### src/rtl/sprite_physics_stepper.sv
// Per-frame sprite physics: velocity, gravity and edge reflection for each sprite,
// swept one sprite per cycle and committed to the display outputs in a single cycle.
module sprite_physics_stepper #(
  parameter int              SPRITES = 1,
  parameter logic signed [7:0] GRAVITY = 8'sd1,
  parameter int              MAX_V   = 20,
  parameter int              COL_MAX = 1473,
  parameter int              ROW_MAX = 1073
) (
  input  logic                      clock_162,
  input  logic                      rst_n,
  input  logic                      frame_start,
  input  logic                      run,
  output logic [SPRITES-1:0][10:0]  sprite_row,
  output logic [SPRITES-1:0][11:0]  sprite_col,
  output logic                      busy,
  output logic                      overrun
);

  localparam logic [1:0] IDLE   = 2'd0;
  localparam logic [1:0] UPDATE = 2'd1;
  localparam logic [1:0] COMMIT = 2'd2;

  localparam logic [2:0]         LAST_IDX = 3'(SPRITES - 1);
  localparam logic signed [8:0]  V_HI     = 9'(MAX_V);
  localparam logic signed [8:0]  V_LO     = -V_HI;
  localparam logic signed [12:0] C_MAX    = 13'(COL_MAX);
  localparam logic signed [12:0] R_MAX    = 13'(ROW_MAX);
  localparam logic signed [12:0] C_TWICE  = 13'(2 * COL_MAX);
  localparam logic signed [12:0] R_TWICE  = 13'(2 * ROW_MAX);

  logic [1:0] state;
  logic [2:0] idx;

  logic [11:0]       col [SPRITES];
  logic [10:0]       row [SPRITES];
  logic signed [7:0] vx  [SPRITES];
  logic signed [7:0] vy  [SPRITES];

  logic [11:0]        cur_col;
  logic [10:0]        cur_row;
  logic signed [7:0]  cur_vx;
  logic signed [7:0]  cur_vy;
  logic signed [8:0]  vy_sum;
  logic signed [7:0]  vy_n;
  logic signed [12:0] ncol;
  logic signed [12:0] nrow;
  logic signed [12:0] col_lo;
  logic signed [12:0] col_hi;
  logic signed [12:0] row_lo;
  logic signed [12:0] row_hi;
  logic [11:0]        new_col;
  logic [10:0]        new_row;
  logic signed [7:0]  new_vx;
  logic signed [7:0]  new_vy;

  assign busy = (state != IDLE);

  // Select the sprite currently addressed by the sweep index.
  always_comb begin
    cur_col = '0;
    cur_row = '0;
    cur_vx  = '0;
    cur_vy  = '0;
    for (int i = 0; i < SPRITES; i++) begin
      if (idx == 3'(i)) begin
        cur_col = col[i];
        cur_row = row[i];
        cur_vx  = vx[i];
        cur_vy  = vy[i];
      end
    end
  end

  // Semi-implicit step: the gravity-updated vy moves the row in the same frame.
  always_comb begin
    vy_sum = $signed({cur_vy[7], cur_vy}) + $signed({GRAVITY[7], GRAVITY});
    vy_n   = vy_sum[7:0];
    if (vy_sum > V_HI)
      vy_n = V_HI[7:0];
    else if (vy_sum < V_LO)
      vy_n = V_LO[7:0];

    ncol   = $signed({1'b0, cur_col}) + $signed({{5{cur_vx[7]}}, cur_vx});
    nrow   = $signed({2'b00, cur_row}) + $signed({{5{vy_n[7]}}, vy_n});
    col_lo = -ncol;
    col_hi = C_TWICE - ncol;
    row_lo = -nrow;
    row_hi = R_TWICE - nrow;

    new_col = ncol[11:0];
    new_vx  = cur_vx;
    if (ncol < 13'sd0) begin
      new_col = col_lo[11:0];
      new_vx  = -cur_vx;
    end else if (ncol > C_MAX) begin
      new_col = col_hi[11:0];
      new_vx  = -cur_vx;
    end

    new_row = nrow[10:0];
    new_vy  = vy_n;
    if (nrow < 13'sd0) begin
      new_row = row_lo[10:0];
      new_vy  = -vy_n;
    end else if (nrow > R_MAX) begin
      new_row = row_hi[10:0];
      new_vy  = -vy_n;
    end
  end

  always_ff @(posedge clock_162 or negedge rst_n) begin
    if (!rst_n) begin
      state   <= IDLE;
      idx     <= '0;
      overrun <= 1'b0;
      for (int i = 0; i < SPRITES; i++) begin
        col[i]        <= 12'(100 + 200 * i);
        row[i]        <= 11'(100 + 100 * i);
        vx[i]         <= 8'(3 + i);
        vy[i]         <= '0;
        sprite_col[i] <= 12'(100 + 200 * i);
        sprite_row[i] <= 11'(100 + 100 * i);
      end
    end else begin
      if (frame_start && state != IDLE)
        overrun <= 1'b1;
      case (state)
        IDLE: begin
          if (frame_start && run) begin
            state <= UPDATE;
            idx   <= '0;
          end
        end
        UPDATE: begin
          for (int i = 0; i < SPRITES; i++) begin
            if (idx == 3'(i)) begin
              col[i] <= new_col;
              row[i] <= new_row;
              vx[i]  <= new_vx;
              vy[i]  <= new_vy;
            end
          end
          if (idx == LAST_IDX)
            state <= COMMIT;
          else
            idx <= idx + 3'd1;
        end
        COMMIT: begin
          // All sprites become visible together so the display never tears.
          for (int i = 0; i < SPRITES; i++) begin
            sprite_col[i] <= col[i];
            sprite_row[i] <= row[i];
          end
          state <= IDLE;
        end
        default: state <= IDLE;
      endcase
    end
  end

endmodule

### config.mk
export PLATFORM = ihp-sg13g2
export DESIGN_NAME = sprite_physics_stepper
export DESIGN_NICKNAME = d
export VERILOG_FILES = /design/src/rtl/sprite_physics_stepper.sv
export SDC_FILE = /design/constraint.sdc
export NUM_CORES = 1
export LEC_CHECK = 0
export ABC_AREA = 1
export BUFFER_PORTS_ARGS = -buffer_cell sg13g2_buf_4
export CAP_MARGIN = 20
export CORE_MARGIN = 20
export CORE_UTILIZATION = 50
export CTS_CLUSTER_DIAMETER = 30
export DETAILED_ROUTE_END_ITERATION = 8
export PLACE_DENSITY = 0.71
export SETUP_SLACK_MARGIN = 0.4
export SLEW_MARGIN = 10
export SYNTH_ARGS = -nofsm -noshare
export SYNTH_HDL_FRONTEND = slang
export SYNTH_SLANG_ARGS = --single-unit
### constraint.sdc
create_clock -name clock_162 -period 3.1 [get_ports clock_162]
set_clock_uncertainty 0.05 [all_clocks]
set_input_delay 0.62 -clock clock_162 [delete_from_list [all_inputs] [get_ports clock_162]]
set_output_delay 0.62 -clock clock_162 [all_outputs]
set_load 0.05 [all_outputs]
==> summary.md, run 1 <==
| Metric | Value |
|---|---|
| Initial antenna violation count | `0` |
| Final Cycle Share | `91.82%` |
| Cell area after synthesis | `8170 sq um` |
| Number of global-route vias before repair | `4312` |
| Critical Path End | `row[9]` |
| Initial Utilization | `51.49%` |
| Die Span X | `167.8 microns` |
| Routed length on Metal2 | `9.298 mm` |
| Clock share of power | `11.9%` |
| Reg2reg setup slack | `250 ps` |
| Worst setup SP type | `register` |
| Relative slew margins | `90.46%` |
| VDD IR-drop max | `14.14 mV` |
| Leak pwr | `424.5 nW` |
| Overall global routing resource usage | `7.677%` |
| Synth Instances | `643` |
| Final ANT Viol Nets | `0` |
| Io pins | `29` |
| DP HPWL | `12.15 mm` |
| Critical path arrival | `3010 ps` |
| Synth Register Bits | `66` |
| Sequential share of power | `30.5%` |
| Total power | `5.577 mW` |
| Global-route wire length before repair | `25.52 mm` |
| Fin crit period | `2846 ps` |
| Switch share | `41.17%` |
| Die extent in y | `167.8 microns` |
| Post-synthesis sequential area ratio | `39.57%` |
| Mux cell area share after synthesis | `0.6662%` |
| Primary FF master, synth | `dfrbpq_1` |
| Avg Cell Area, Syn | `12.71 sq um` |
| Nets | `781` |
| RePlAce Congestion | `0.4801` |
| Fmax | `351.3 MHz` |
| Routed wl Metal3 | `6.511 mm` |
| CP required | `3270 ps` |
| HP Class | `reg -> reg` |
| Worst reg2reg path startpoint | `idx[1]` |
| Synth area leader | `dfrbpq_1` |
| Clk sinks | `66` |
| Logic gate share of total power | `57.6%` |
| Cts hold-fix bufs | `0` |
| Syn_nets | `647` |
| CTS HTree Levels | `4` |
| Top cells by area, synth | `dfrbpq_1 (40%), nand2_1 (14%), nand3_1 (7.0%), o21ai_1 (5.7%), nor2_1 (5.3%)` |
| Maximum clock path buffer count | `2` |
| CTS Buf Count | `17` |
| Tap cells | `0` |
| Crit path max fanout | `6` |
| Critical Path Start | `idx[1]` |
| Vias | `4664` |
| Worst-Skew Late Latency | `330 ps` |
| Sw Pwr | `2.296 mW` |
| Pin count of the biggest net entering global routing | `17` |
| Failing checks | `max-fanout violations` |
| Ant diodes | `0` |
| DRT Wirelength | `16.78 mm` |
| Proportion of layout cells with a drive suffix above 1 | `19.65%` |
| Vias/cell | `5.911` |
| Iteration count of the initial detailed-routing pass | `4` |
| Hold Vio Cnt, Final | `0` |
| RSZ-0062 raised after global routing | `yes` |
| Synth unique cells | `30` |
| Clk root buf | `buf_4` |
| Worst Setup End Kind | `register` |
| WS Path Type | `reg -> reg` |
| Routed len/inst | `21.26 microns` |
| CTS tree | `done` |
| Die area | `28170 sq um` |
| Area growth syn-to-layout | `22.67%` |
| Number of setup violations in the final report | `0` |
| Worst-Margin Slew | `239.1 ps` |
| Setup TNS | `0 ps` |
| Gr ovfl total | `0` |
| DR iter-0 viols | `322` |
| Cell Pwr Density | `556.4 nW/um^2` |
| Compound-Gate Fraction of Synth Area | `11.01%` |
| Clock transition at path regs | `30 ps` |
| Outcome | `complete, but fails checks` |
| Max Slew Vio Count | `0` |
| Core area | `15870 sq um` |
| Internal Power | `3.281 mW` |
| Max-cap viol count | `0` |
| Post-synth top area share | `39.57%` |
| Max-fanout violation count | `1` |
| DRC viols | `0` |
| PortBufs | `28` |
| Simple logic cell fraction of the synthesized area | `35.20%` |
| Largest family of logic cells by synthesized area | `simple AND/OR/NAND/NOR gates` |
| RR Endpoint | `row[9]` |
| Metal4 WL | `968 microns` |
| Row Count | `33` |
| Reg2reg path depth | `27` |
| XOR/XNOR share of the synthesized area | `5.330%` |
| YS warnings | `1` |
## stage by stage
stage | utilization [%] | cell area (sq um) | hold WS [ps] | cells | worst slack [ps]
floorplan | - | 8170 | 217.9 | 643 | 667.7
global placement | 54.34 | 8622 | 174.6 | 689 | 321.8
detailed placement | 54.34 | 8622 | 173.1 | 689 | 84.26
CTS | 58.99 | 9360 | 182.6 | 746 | 406.0
global route | 63.17 | 10020 | 191.5 | 789 | 40.81
finish | 63.17 | 10020 | 178.9 | 789 | 253.6
## power groups by stage
stage | clock [mW] | combinational, mW | sequential (mW)
2_1_floorplan | 0 | 1.85 | 1.80
3_3_place_gp | 0 | 2.46 | 1.70
3_5_place_dp | 0 | 2.52 | 1.71
4_1_cts | 0.679 | 2.64 | 1.70
5_1_grt | 0.720 | 3.50 | 1.73
6_report | 0.662 | 3.21 | 1.70
## worst min path at each step
| stage | startpoint | end | cells after the start | slack (ps) |
|---|---|---|---|---|
| floorplan | sprite_col[2] | sprite_col[2] | 2 | 220 |
| global placement | vx[0] | vx[0] | 0 | 170 |
| detailed placement | vx[0] | vx[0] | 0 | 170 |
| global route | vx[0] | vx[0] | 0 | 190 |
| CTS | vx[0] | vx[0] | 0 | 180 |
| finish | vx[0] | vx[0] | 0 | 180 |
## layer usage
metal   up-vias  global-route usage, %  part of all wire [%]
Metal1     2392                      -                     -
Metal2     2101                  20.51                    55
Metal3      171                  11.22                    39
Metal4        0                 0.1293                   5.8
Metal5        -                      0                     0
## Yosys cell counts, types with 3 or more instances
master,n
a22oi_1,4
o21ai_1,51
nor2_2,3
inv_1,75
nor3_1,7
a21o_1,3
xnor2_1,20
xor2_1,10
nand4_1,5
nor2b_1,7
mux2_1,3
nand2_2,22
nor2_1,60
dfrbpq_1,66
nor3_2,3
a21oi_1,36
nand3_1,63
nand2_1,156
buf_2,4
buf_1,13
nand2b_1,15
nand3b_1,5
## cells in the final DEF, fill, tap and decap left out, types with 2 or more instances in the layout
master    Yosys  layout
nand2b_1     15      14
mux2_1        3       3
buf_2         4       3
o21ai_1      51      51
nor2b_2       2       3
dfrbpq_1     66      63
inv_2         2       2
xnor2_1      20      20
nand4_1       5       5
xor2_1       10      10
nor3_2        3       5
a21oi_1      36      33
nor2b_1       7       6
inv_1        75      86
inv_4         1       3
nand2_1     156     119
a22oi_1       4       4
buf_4         1      35
buf_8         2      23
nor2_1       60      53
a21o_1        3       3
nand2_2      22      59
nor3_1        7       5
nor2_2        3      10
nand3b_1      5       5
nand3_1      63      63
dfrbpq_2      0       3
a21oi_2       2       5
buf_1        13      91
## worst max-delay path, cell delays in order, from the launching register on
cell and delay [ps]:
dfrbpq_2 200, nor2_2 90, nand3_1 140, nor2b_2 100
nand3_1 110, buf_4 110, nor2b_2 80, nor2_2 50
nand2_2 40, nand2_2 60, nand2_2 70, nand3_1 130
o21ai_1 190, nand2_2 90, nand3_1 70, nand3_1 120
nand2_2 70, nand2_1 80, xnor2_1 140, buf_1 110
buf_1 80, inv_1 60, o21ai_1 150, nand2b_2 150
nand2_1 60, nand2_1 40, nand3_1 90, nand2_1 50
## repair_timing
| action | CTS | global route |
|---|---|---|
| pin swaps | 6 | 32 |
| resized for setup | 17 | 68 |
| setup endpoints to repair | 29 | 33 |
| setup buffers | 26 | 43 |
## final cells by class
| cell class | count | area [sq um] |
|---|---|---|
| repair buffers | 136 | 1392 |
| inverters | 78 | 457.2 |
| clock buffers | 17 | 391.9 |
| clock inverters | 14 | 76.20 |
| fillers | 865 | 5844 |
| multi-input cells | 478 | 4467 |
| flip-flops and latches | 66 | 3239 |
## flip-flops by register name, summed over array words and instances (netlist names)
signal and count:
sprite_col 12, vx 8, vy 6, row 11
sprite_row 11, idx 3, state 2, overrun 1
col 12
## kinds of logic (layout without fill, tap and decap cells)
kind of cell / Yosys count / count (layout)
and+or+nand+nor: 349 / 349
buffers and inverters: 99 / 245
AOI/OAI and AO/OA: 96 / 96
DFF: 66 / 66
xor gates and xnor gates: 30 / 30
muxes: 3 / 3
No activity file was read; power rests on OpenSTA's default activity.
==> run 2, diff against run 1 <==
clock period = 3.33 ns   (was 3.1 ns; I/O delays follow)
==> summary.md, run 2 (synthesis results as in run 1) <==
| Metric | Value |
|---|---|
| Max-cap viol count | `0 (unchanged)` |
| Number of global-route vias before repair | `4290 (-0.51%)` |
| Core Util, Final | `61.91% (-1.3 points)` |
| Die area | `28170 sq um (unchanged)` |
| Logic gate share of total power | `55.3% (-2.3 points)` |
| Max Slew Vio Count | `0 (unchanged)` |
| RePlAce Congestion | `0.4750 (-1.1%)` |
| Ant diodes | `0 (unchanged)` |
| Clock transition at path regs | `40 ps (about the same)` |
| VDD IR-drop max | `7.328 mV (-48%)` |
| Top flop regs | `col (12), sprite_col (12)` |
| Hold Vio Cnt, Final | `0 (unchanged)` |
| Outcome | `complete, but fails checks` |
| CP required | `3510 ps (+240 ps)` |
| Nets | `787 (+0.77%)` |
| RSZ-0062 raised after global routing | `yes` |
| Placed Cells incl. Taps | `688 (-0.15%)` |
| Max-fanout violation count | `1 (unchanged)` |
| Critical Path Start | `idx[1]` |
| Core area | `15870 sq um (unchanged)` |
| Worst-Skew Late Latency | `340 ps (about the same)` |
| DP HPWL | `11.85 mm (-2.4%)` |
| Worst Hold Depth | `0 (unchanged)` |
| Initial Utilization | `51.49% (unchanged)` |
| CTS tree | `done` |
| WS Path Type | `reg -> reg` |
| Clock share of power | `12.7% (+0.8 points)` |
| Worst Setup End Kind | `register` |
| Commonest non-fill, non-tap cell in the layout | `nand2_1` |
| Hold Path Sink | `vx[0]` |
| Crit path max fanout | `8 (+2)` |
| Clk sinks | `66 (unchanged)` |
| Cts hold-fix bufs | `0 (unchanged)` |
| Initial antenna violation count | `0 (unchanged)` |
| Fmax | `341.9 MHz (-2.7%)` |
| Vias | `4801 (+2.9%)` |
| Fin crit period | `2925 ps (+78.59 ps)` |
| Gr ovfl total | `0 (unchanged)` |
| Worst setup SP type | `register` |
| RR Endpoint | `row[7]` |
| Io pins | `29 (unchanged)` |
| Sequential share of power | `32.1% (+1.6 points)` |
| Worst reg2reg path startpoint | `idx[1]` |
| Most frequent cells in the layout | `nand2_1 (141), buf_1 (100), inv_1 (85)` |
| Critical path arrival | `3100 ps (+90 ps)` |
| Global-route wire length before repair | `25.48 mm (-0.14%)` |
| Sw Pwr | `2.057 mW (-10%)` |
| DRC viols | `0 (unchanged)` |
| Overall global routing resource usage | `7.642% (-0.035 points)` |
| Internal Power | `2.891 mW (-12%)` |
| Relative slew margins | `90.41% (about the same)` |
| CP max-delay cell | `dfrbpq_2` |
| Row Count | `33 (unchanged)` |
| Cell Pwr Density | `503.8 nW/um^2 (-9.5%)` |
| Worst-Margin Slew | `240.4 ps (+1.359 ps)` |
| Clk root buf | `buf_4` |
| Crit path top cell by count | `buf_1` |
| Vias/cell | `6.039 (+2.2%)` |
| Failing checks | `max-fanout violations` |
| Switch share | `41.57% (+0.40 points)` |
| Proportion of layout cells with a drive suffix above 1 | `15.35% (-4.3 points)` |
| Leak pwr | `431.2 nW (+1.6%)` |
| Reg2reg path depth | `36 (+33%)` |
| DRT Wirelength | `16.66 mm (-0.69%)` |
| Final ANT Viol Nets | `0 (unchanged)` |
| DR iter-0 viols | `320 (-0.62%)` |
| Routed len/inst | `20.96 microns (-1.4%)` |
| Pin count of the biggest net entering global routing | `17 (unchanged)` |
| CTS HTree Levels | `4 (unchanged)` |
| Iteration count of the initial detailed-routing pass | `5 (+1)` |
| Final Cycle Share | `87.84% (-4.0 points)` |
| CTS Buf Count | `17 (unchanged)` |
| Tap cells | `0 (unchanged)` |
| Die Span X | `167.8 microns (unchanged)` |
| PortBufs | `28 (unchanged)` |
| Minimum hold slack | `183.5 ps (+4.596 ps)` |
| Setup TNS | `0 ps (unchanged)` |
| Die extent in y | `167.8 microns (unchanged)` |
| Hold_sp | `vx[0]` |
| Number of setup violations in the final report | `0 (unchanged)` |
| Final std cells w/o fill | `795 (+0.76%)` |
| Area growth syn-to-layout | `20.23%` |
| HP Class | `reg -> reg` |
| Slowest stage delay, CP | `210 ps (about the same)` |
| Reg2reg setup slack | `400 ps (+150 ps)` |
| Maximum clock path buffer count | `2 (unchanged)` |
[run 2: cell count changes in the layout (fill, tap and decap cells not counted), moves of 4 or more]
cell	before	now
nor2_2	10	5
buf_1	91	100
nor2_1	53	58
inv_2	2	6
nand2_2	59	37
nand2_1	119	141
buf_8	23	19
buf_2	3	7
[run 2: power by group through the flow]
| stage | Clock, mW | Combinational, mW | Sequential (mW) |
|---|---|---|---|
| after floorplan | 0 | 1.72 | 1.67 |
| after global placement | 0 | 2.28 | 1.59 |
| after detailed placement | 0 | 2.34 | 1.60 |
| after CTS | 0.639 | 2.39 | 1.59 |
| after global routing | 0.678 | 3.02 | 1.61 |
| final | 0.627 | 2.74 | 1.59 |
[run 2: final cells by class]
class                      count  area, sq um
clock buffer                  17        391.9
clock inverter                14        76.20
fill                         878         6044
inverter                      78        440.9
multi-input combinational    478         4351
sequential                    66         3239
timing repair buffer         142         1325
[run 2: worst max path at each step]
| stage | slack [ps] | cells past startpoint | endpoint |
|---|---|---|---|
| 5_1_grt | 200 | 36 | row[6] |
| 4_1_cts | 440 | 30 | row[2] |
| 6_report | 400 | 36 | row[7] |
| 2_1_floorplan | 900 | 29 | row[3] |
| 3_3_place_gp | 430 | 32 | vy[4] |
| 3_5_place_dp | 300 | 29 | row[2] |
[run 2: critical path, delay by kind of cell, from the launching register on]
family        cells  cell delay (ps)
buf+inv          24             1660
flops             1              210
simple gates     12              910
[run 2: timing repair]
item / 4_1_cts / 5_1_grt
setup buffers: 16 / 60
setup endpoints to repair: 10 / 33
resized for setup: 3 / 40
pin swaps: 3 / 13
[run 2: layer usage]
metal	routed length, microns	part of all wire (%)	GRT usage [%]
Metal5	12	0.072	0
Metal4	1254	7.5	0.08083
Metal3	6609	40	11.44
Metal2	8786	53	20.11
[run 2: metrics by stage]
stage          power, mW  area [sq um]  worst slack (ps)
2_1_floorplan      3.393          8170             897.7
3_3_place_gp       3.871          8615             431.4
3_5_place_dp       3.934          8615             297.9
4_1_cts            4.619          9206             435.3
5_1_grt            5.307          9823             202.3
6_report           4.949          9823             405.0
==> run 3, diff against run 2 <==
ABC_AREA = not set   (was 1)
PLACE_DENSITY = 0.7   (was 0.71)
==> summary.md, run 3 <==
| Metric | Value |
|---|---|
| DRC viols | `0 (unchanged)` |
| Commonest non-fill, non-tap cell in the layout | `nand2_1` |
| Clock share of power | `19.6% (+6.9 points)` |
| Die extent in y | `181.1 microns (+7.9%)` |
| Routed length on Metal2 | `10.88 mm (+24%)` |
| PortBufs | `28 (unchanged)` |
| Fmax | `372.1 MHz (+8.8%)` |
| YS warnings | `1 (unchanged)` |
| Iteration count of the initial detailed-routing pass | `4 (-1)` |
| Crit path max fanout | `8 (unchanged)` |
| CP required | `3440 ps (-70 ps)` |
| Setup TNS | `0 ps (unchanged)` |
| Proportion of layout cells with a drive suffix above 1 | `6.888% (-8.5 points)` |
| DP HPWL | `15.49 mm (+31%)` |
| Most frequent cells in the layout | `nand2_1 (86), dfrbpq_1 (66), o21ai_1 (65)` |
| Critical path arrival | `2800 ps (-300 ps)` |
| Pin count of the biggest net entering global routing | `17 (unchanged)` |
| Outcome | `complete, but fails checks` |
| Switch share | `39.20% (-2.4 points)` |
| Clock transition at path regs | `30 ps (about the same)` |
| Final Cycle Share | `80.71% (-7.1 points)` |
| Metal3 Usage GRT | `11.83% (+0.39 points)` |
| DRT Wirelength | `19.86 mm (+19%)` |
| Cell area after synthesis | `9956 sq um (+22%)` |
| Vias | `5387 (+12%)` |
| Hold_sp | `sprite_row[4]` |
| Nets | `776 (-1.4%)` |
| Gr ovfl total | `0 (unchanged)` |
| Final ANT Viol Nets | `0 (unchanged)` |
| Vias/cell | `6.871 (+14%)` |
| Internal Power | `3.229 mW (+12%)` |
| HP Class | `reg -> reg` |
| Worst-Skew Late Latency | `300 ps (-40 ps)` |
| Global-route wire length before repair | `32.54 mm (+28%)` |
| CTS Buf Count | `17 (unchanged)` |
| Avg Cell Area, Syn | `13.60 sq um (+7.0%)` |
| Top cells by area, synth | `dfrbpq_1 (32%), nand2_1 (6.3%), o21ai_1 (5.9%), mux2_1 (5.1%), xnor2_1 (4.5%)` |
| Logic gate share of total power | `49.0% (-6.3 points)` |
| Routed len/inst | `25.33 microns (+21%)` |
| Worst Hold Depth | `2 (+2)` |
| Fin crit period | `2688 ps (-237.3 ps)` |
| CTS HTree Levels | `4 (unchanged)` |
| Synth unique cells | `35 (+17%)` |
| Row Count | `36 (+9.1%)` |
| Reg2reg setup slack | `640 ps (+240 ps)` |
| Worst Path Buf+Inv | `2 (-92%)` |
| Reg2reg path depth | `13 (-64%)` |
| RR Endpoint | `vy[2]` |
| RePlAce Congestion | `0.4964 (+4.5%)` |
| Worst setup SP type | `register` |
| Overall global routing resource usage | `8.341% (+0.70 points)` |
| Number of global-route vias before repair | `5243 (+22%)` |
| Cell Pwr Density | `487.4 nW/um^2 (-3.3%)` |
| Clk sinks | `66 (unchanged)` |
| Ant diodes | `0 (unchanged)` |
| Max-cap viol count | `0 (unchanged)` |
| Worst reg2reg path startpoint | `vy[0]` |
| Sequential share of power | `31.4% (-0.7 points)` |
| Post-synthesis sequential area ratio | `32.48% (-7.1 points)` |
| Tap cells | `0 (unchanged)` |
| Worst path cell trace | `and4_1 > mux2_2 > mux2_2 > nand3_1 > a221oi_1 > buf_1 > mux2_1 > xnor2_1 > a221oi_1 > and3_1 > buf_1 > o21ai_1 > a221oi_1` |
| CTS tree | `done` |
| Initial Utilization | `52.02% (+0.53 points)` |
| Top flop regs | `col (12), sprite_col (12)` |
| DR iter-0 viols | `433 (+35%)` |
| Sw Pwr | `2.082 mW (+1.2%)` |
| Most frequent cell after synthesis | `nand2_1` |
| Hold Path Sink | `sprite_row[4]` |
| Max Slew Vio Count | `0 (unchanged)` |
| Grt peak-use layer | `Metal2` |
| Primary FF master, synth | `dfrbpq_1` |
| Commonest cells in the netlist | `nand2_1 (86), dfrbpq_1 (66), o21ai_1 (65)` |
| Grt Metal4 use | `0.06814% (-0.013 points)` |
| Maximum clock path buffer count | `2 (unchanged)` |
| Worst Setup End Kind | `register` |
| Top Family by Delay on Critical Path | `multiplexers` |
| Core Util, Final | `56.95% (-5.0 points)` |
| Io pins | `29 (unchanged)` |
| WS Path Type | `reg -> reg` |
| Routed wl Metal3 | `7.852 mm (+19%)` |
| Syn_nets | `736 (+14%)` |
| Metal4 WL | `1.131 mm (-9.8%)` |
| Number of setup violations in the final report | `0 (unchanged)` |
| Clk root buf | `buf_8` |
| Metal2 GRT Util | `22.74% (+2.6 points)` |
| RSZ-0062 raised after global routing | `no` |
| Slowest stage delay, CP | `260 ps (+50 ps)` |
| Synth area leader | `dfrbpq_1` |
| Synth Register Bits | `66 (unchanged)` |
| Core area | `19140 sq um (+21%)` |
| Resized cells post-CTS | `0 (-3)` |
| Area growth syn-to-layout | `9.477%` |
| Initial antenna violation count | `0 (unchanged)` |
| Hold Vio Cnt, Final | `0 (unchanged)` |
| Max-fanout violation count | `1 (unchanged)` |
| Post-synth top area share | `32.48% (-7.1 points)` |
| Layout fillers | `1082 (+23%)` |
| Failing checks | `max-fanout violations` |
| Leak pwr | `573.5 nW (+33%)` |
| Die Span X | `181.1 microns (+7.9%)` |
| Worst-Margin Slew | `522.2 ps (+281.8 ps)` |
| Crit path top cell by count | `a221oi_1` |
| Synth Instances | `732 (+14%)` |
| Relative slew margins | `79.17% (-11 points)` |
| VDD IR-drop max | `10.38 mV (+42%)` |
| Die area | `32800 sq um (+16%)` |
| CP max-delay cell | `dfrbpq_1` |
run 3: cells by family (layout without fill, tap and decap cells):
kind of cell | count (synthesis) | in the layout | synth area share, %
compound gates | 154 | 154 | 16.12
xor+xnor | 44 | 44 | 6.416
buf+inv | 95 | 147 | 8.767
flops | 66 | 66 | 32.48
mux | 30 | 30 | 5.504
simple gates | 343 | 343 | 30.71
run 3: power groups by stage:
stage / registers (mW) / logic [mW] / clock network, mW
finish: 1.67 / 2.60 / 1.04
CTS: 1.67 / 2.57 / 1.06
detailed placement: 1.68 / 2.55 / 0
global placement: 1.67 / 2.50 / 0
global route: 1.70 / 2.87 / 1.10
floorplan: 1.69 / 2.02 / 0
run 3: what timing repair did:
action / CTS / global route
setup buffers: 0 / 2
endpoints found under the hold margin: 0 / 0
hold buffers: 0 / 0
setup endpoints to repair: 0 / 6
run 3: metrics by stage:
stage / hold slack [ps] / total power [mW] / setup slack, ps / instance area, sq um / std cells
2_1_floorplan: 212.5 / 3.716 / 910.4 / 9956 / 732
3_3_place_gp: 224.8 / 4.173 / 668.4 / 10060 / 751
3_5_place_dp: 229.7 / 4.229 / 604.4 / 10060 / 751
4_1_cts: 237.3 / 5.296 / 582.7 / 10880 / 782
5_1_grt: 253.6 / 5.670 / 454.4 / 10900 / 784
6_report: 231.5 / 5.312 / 642.2 / 10900 / 784
run 3: layout make-up:
type	count	area [sq um]	area share [%]
clock buffer	17	749.3	6.875
clock inverter	14	76.20	0.6992
inverter	31	168.7	1.548
multi-input combinational	571	5850	53.67
sequential	66	3233	29.67
timing repair buffer	85	821.9	7.541
run 3: worst max path at each step:
stage / from / end / slack [ps] / depth (start not counted)
floorplan: vy[2] / row[3] / 910 / 16
global placement: vy[0] / row[3] / 670 / 14
detailed placement: vy[0] / vy[2] / 600 / 13
CTS: vy[0] / vy[2] / 580 / 13
global route: vy[0] / vy[2] / 450 / 13
finish: vy[0] / vy[2] / 640 / 13
run 3: worst min-delay path, cell delays in order, from the launching register on:
cell and delay [ps]:
dfrbpq_1 170, nand2_1 40, o21ai_1 40
run 3: routing by layer:
metal | vias up | share of wire, %
Metal1 | 2690 | -
Metal4 | 0 | 5.7
Metal5 | - | 0
Metal2 | 2500 | 55
Metal3 | 197 | 40
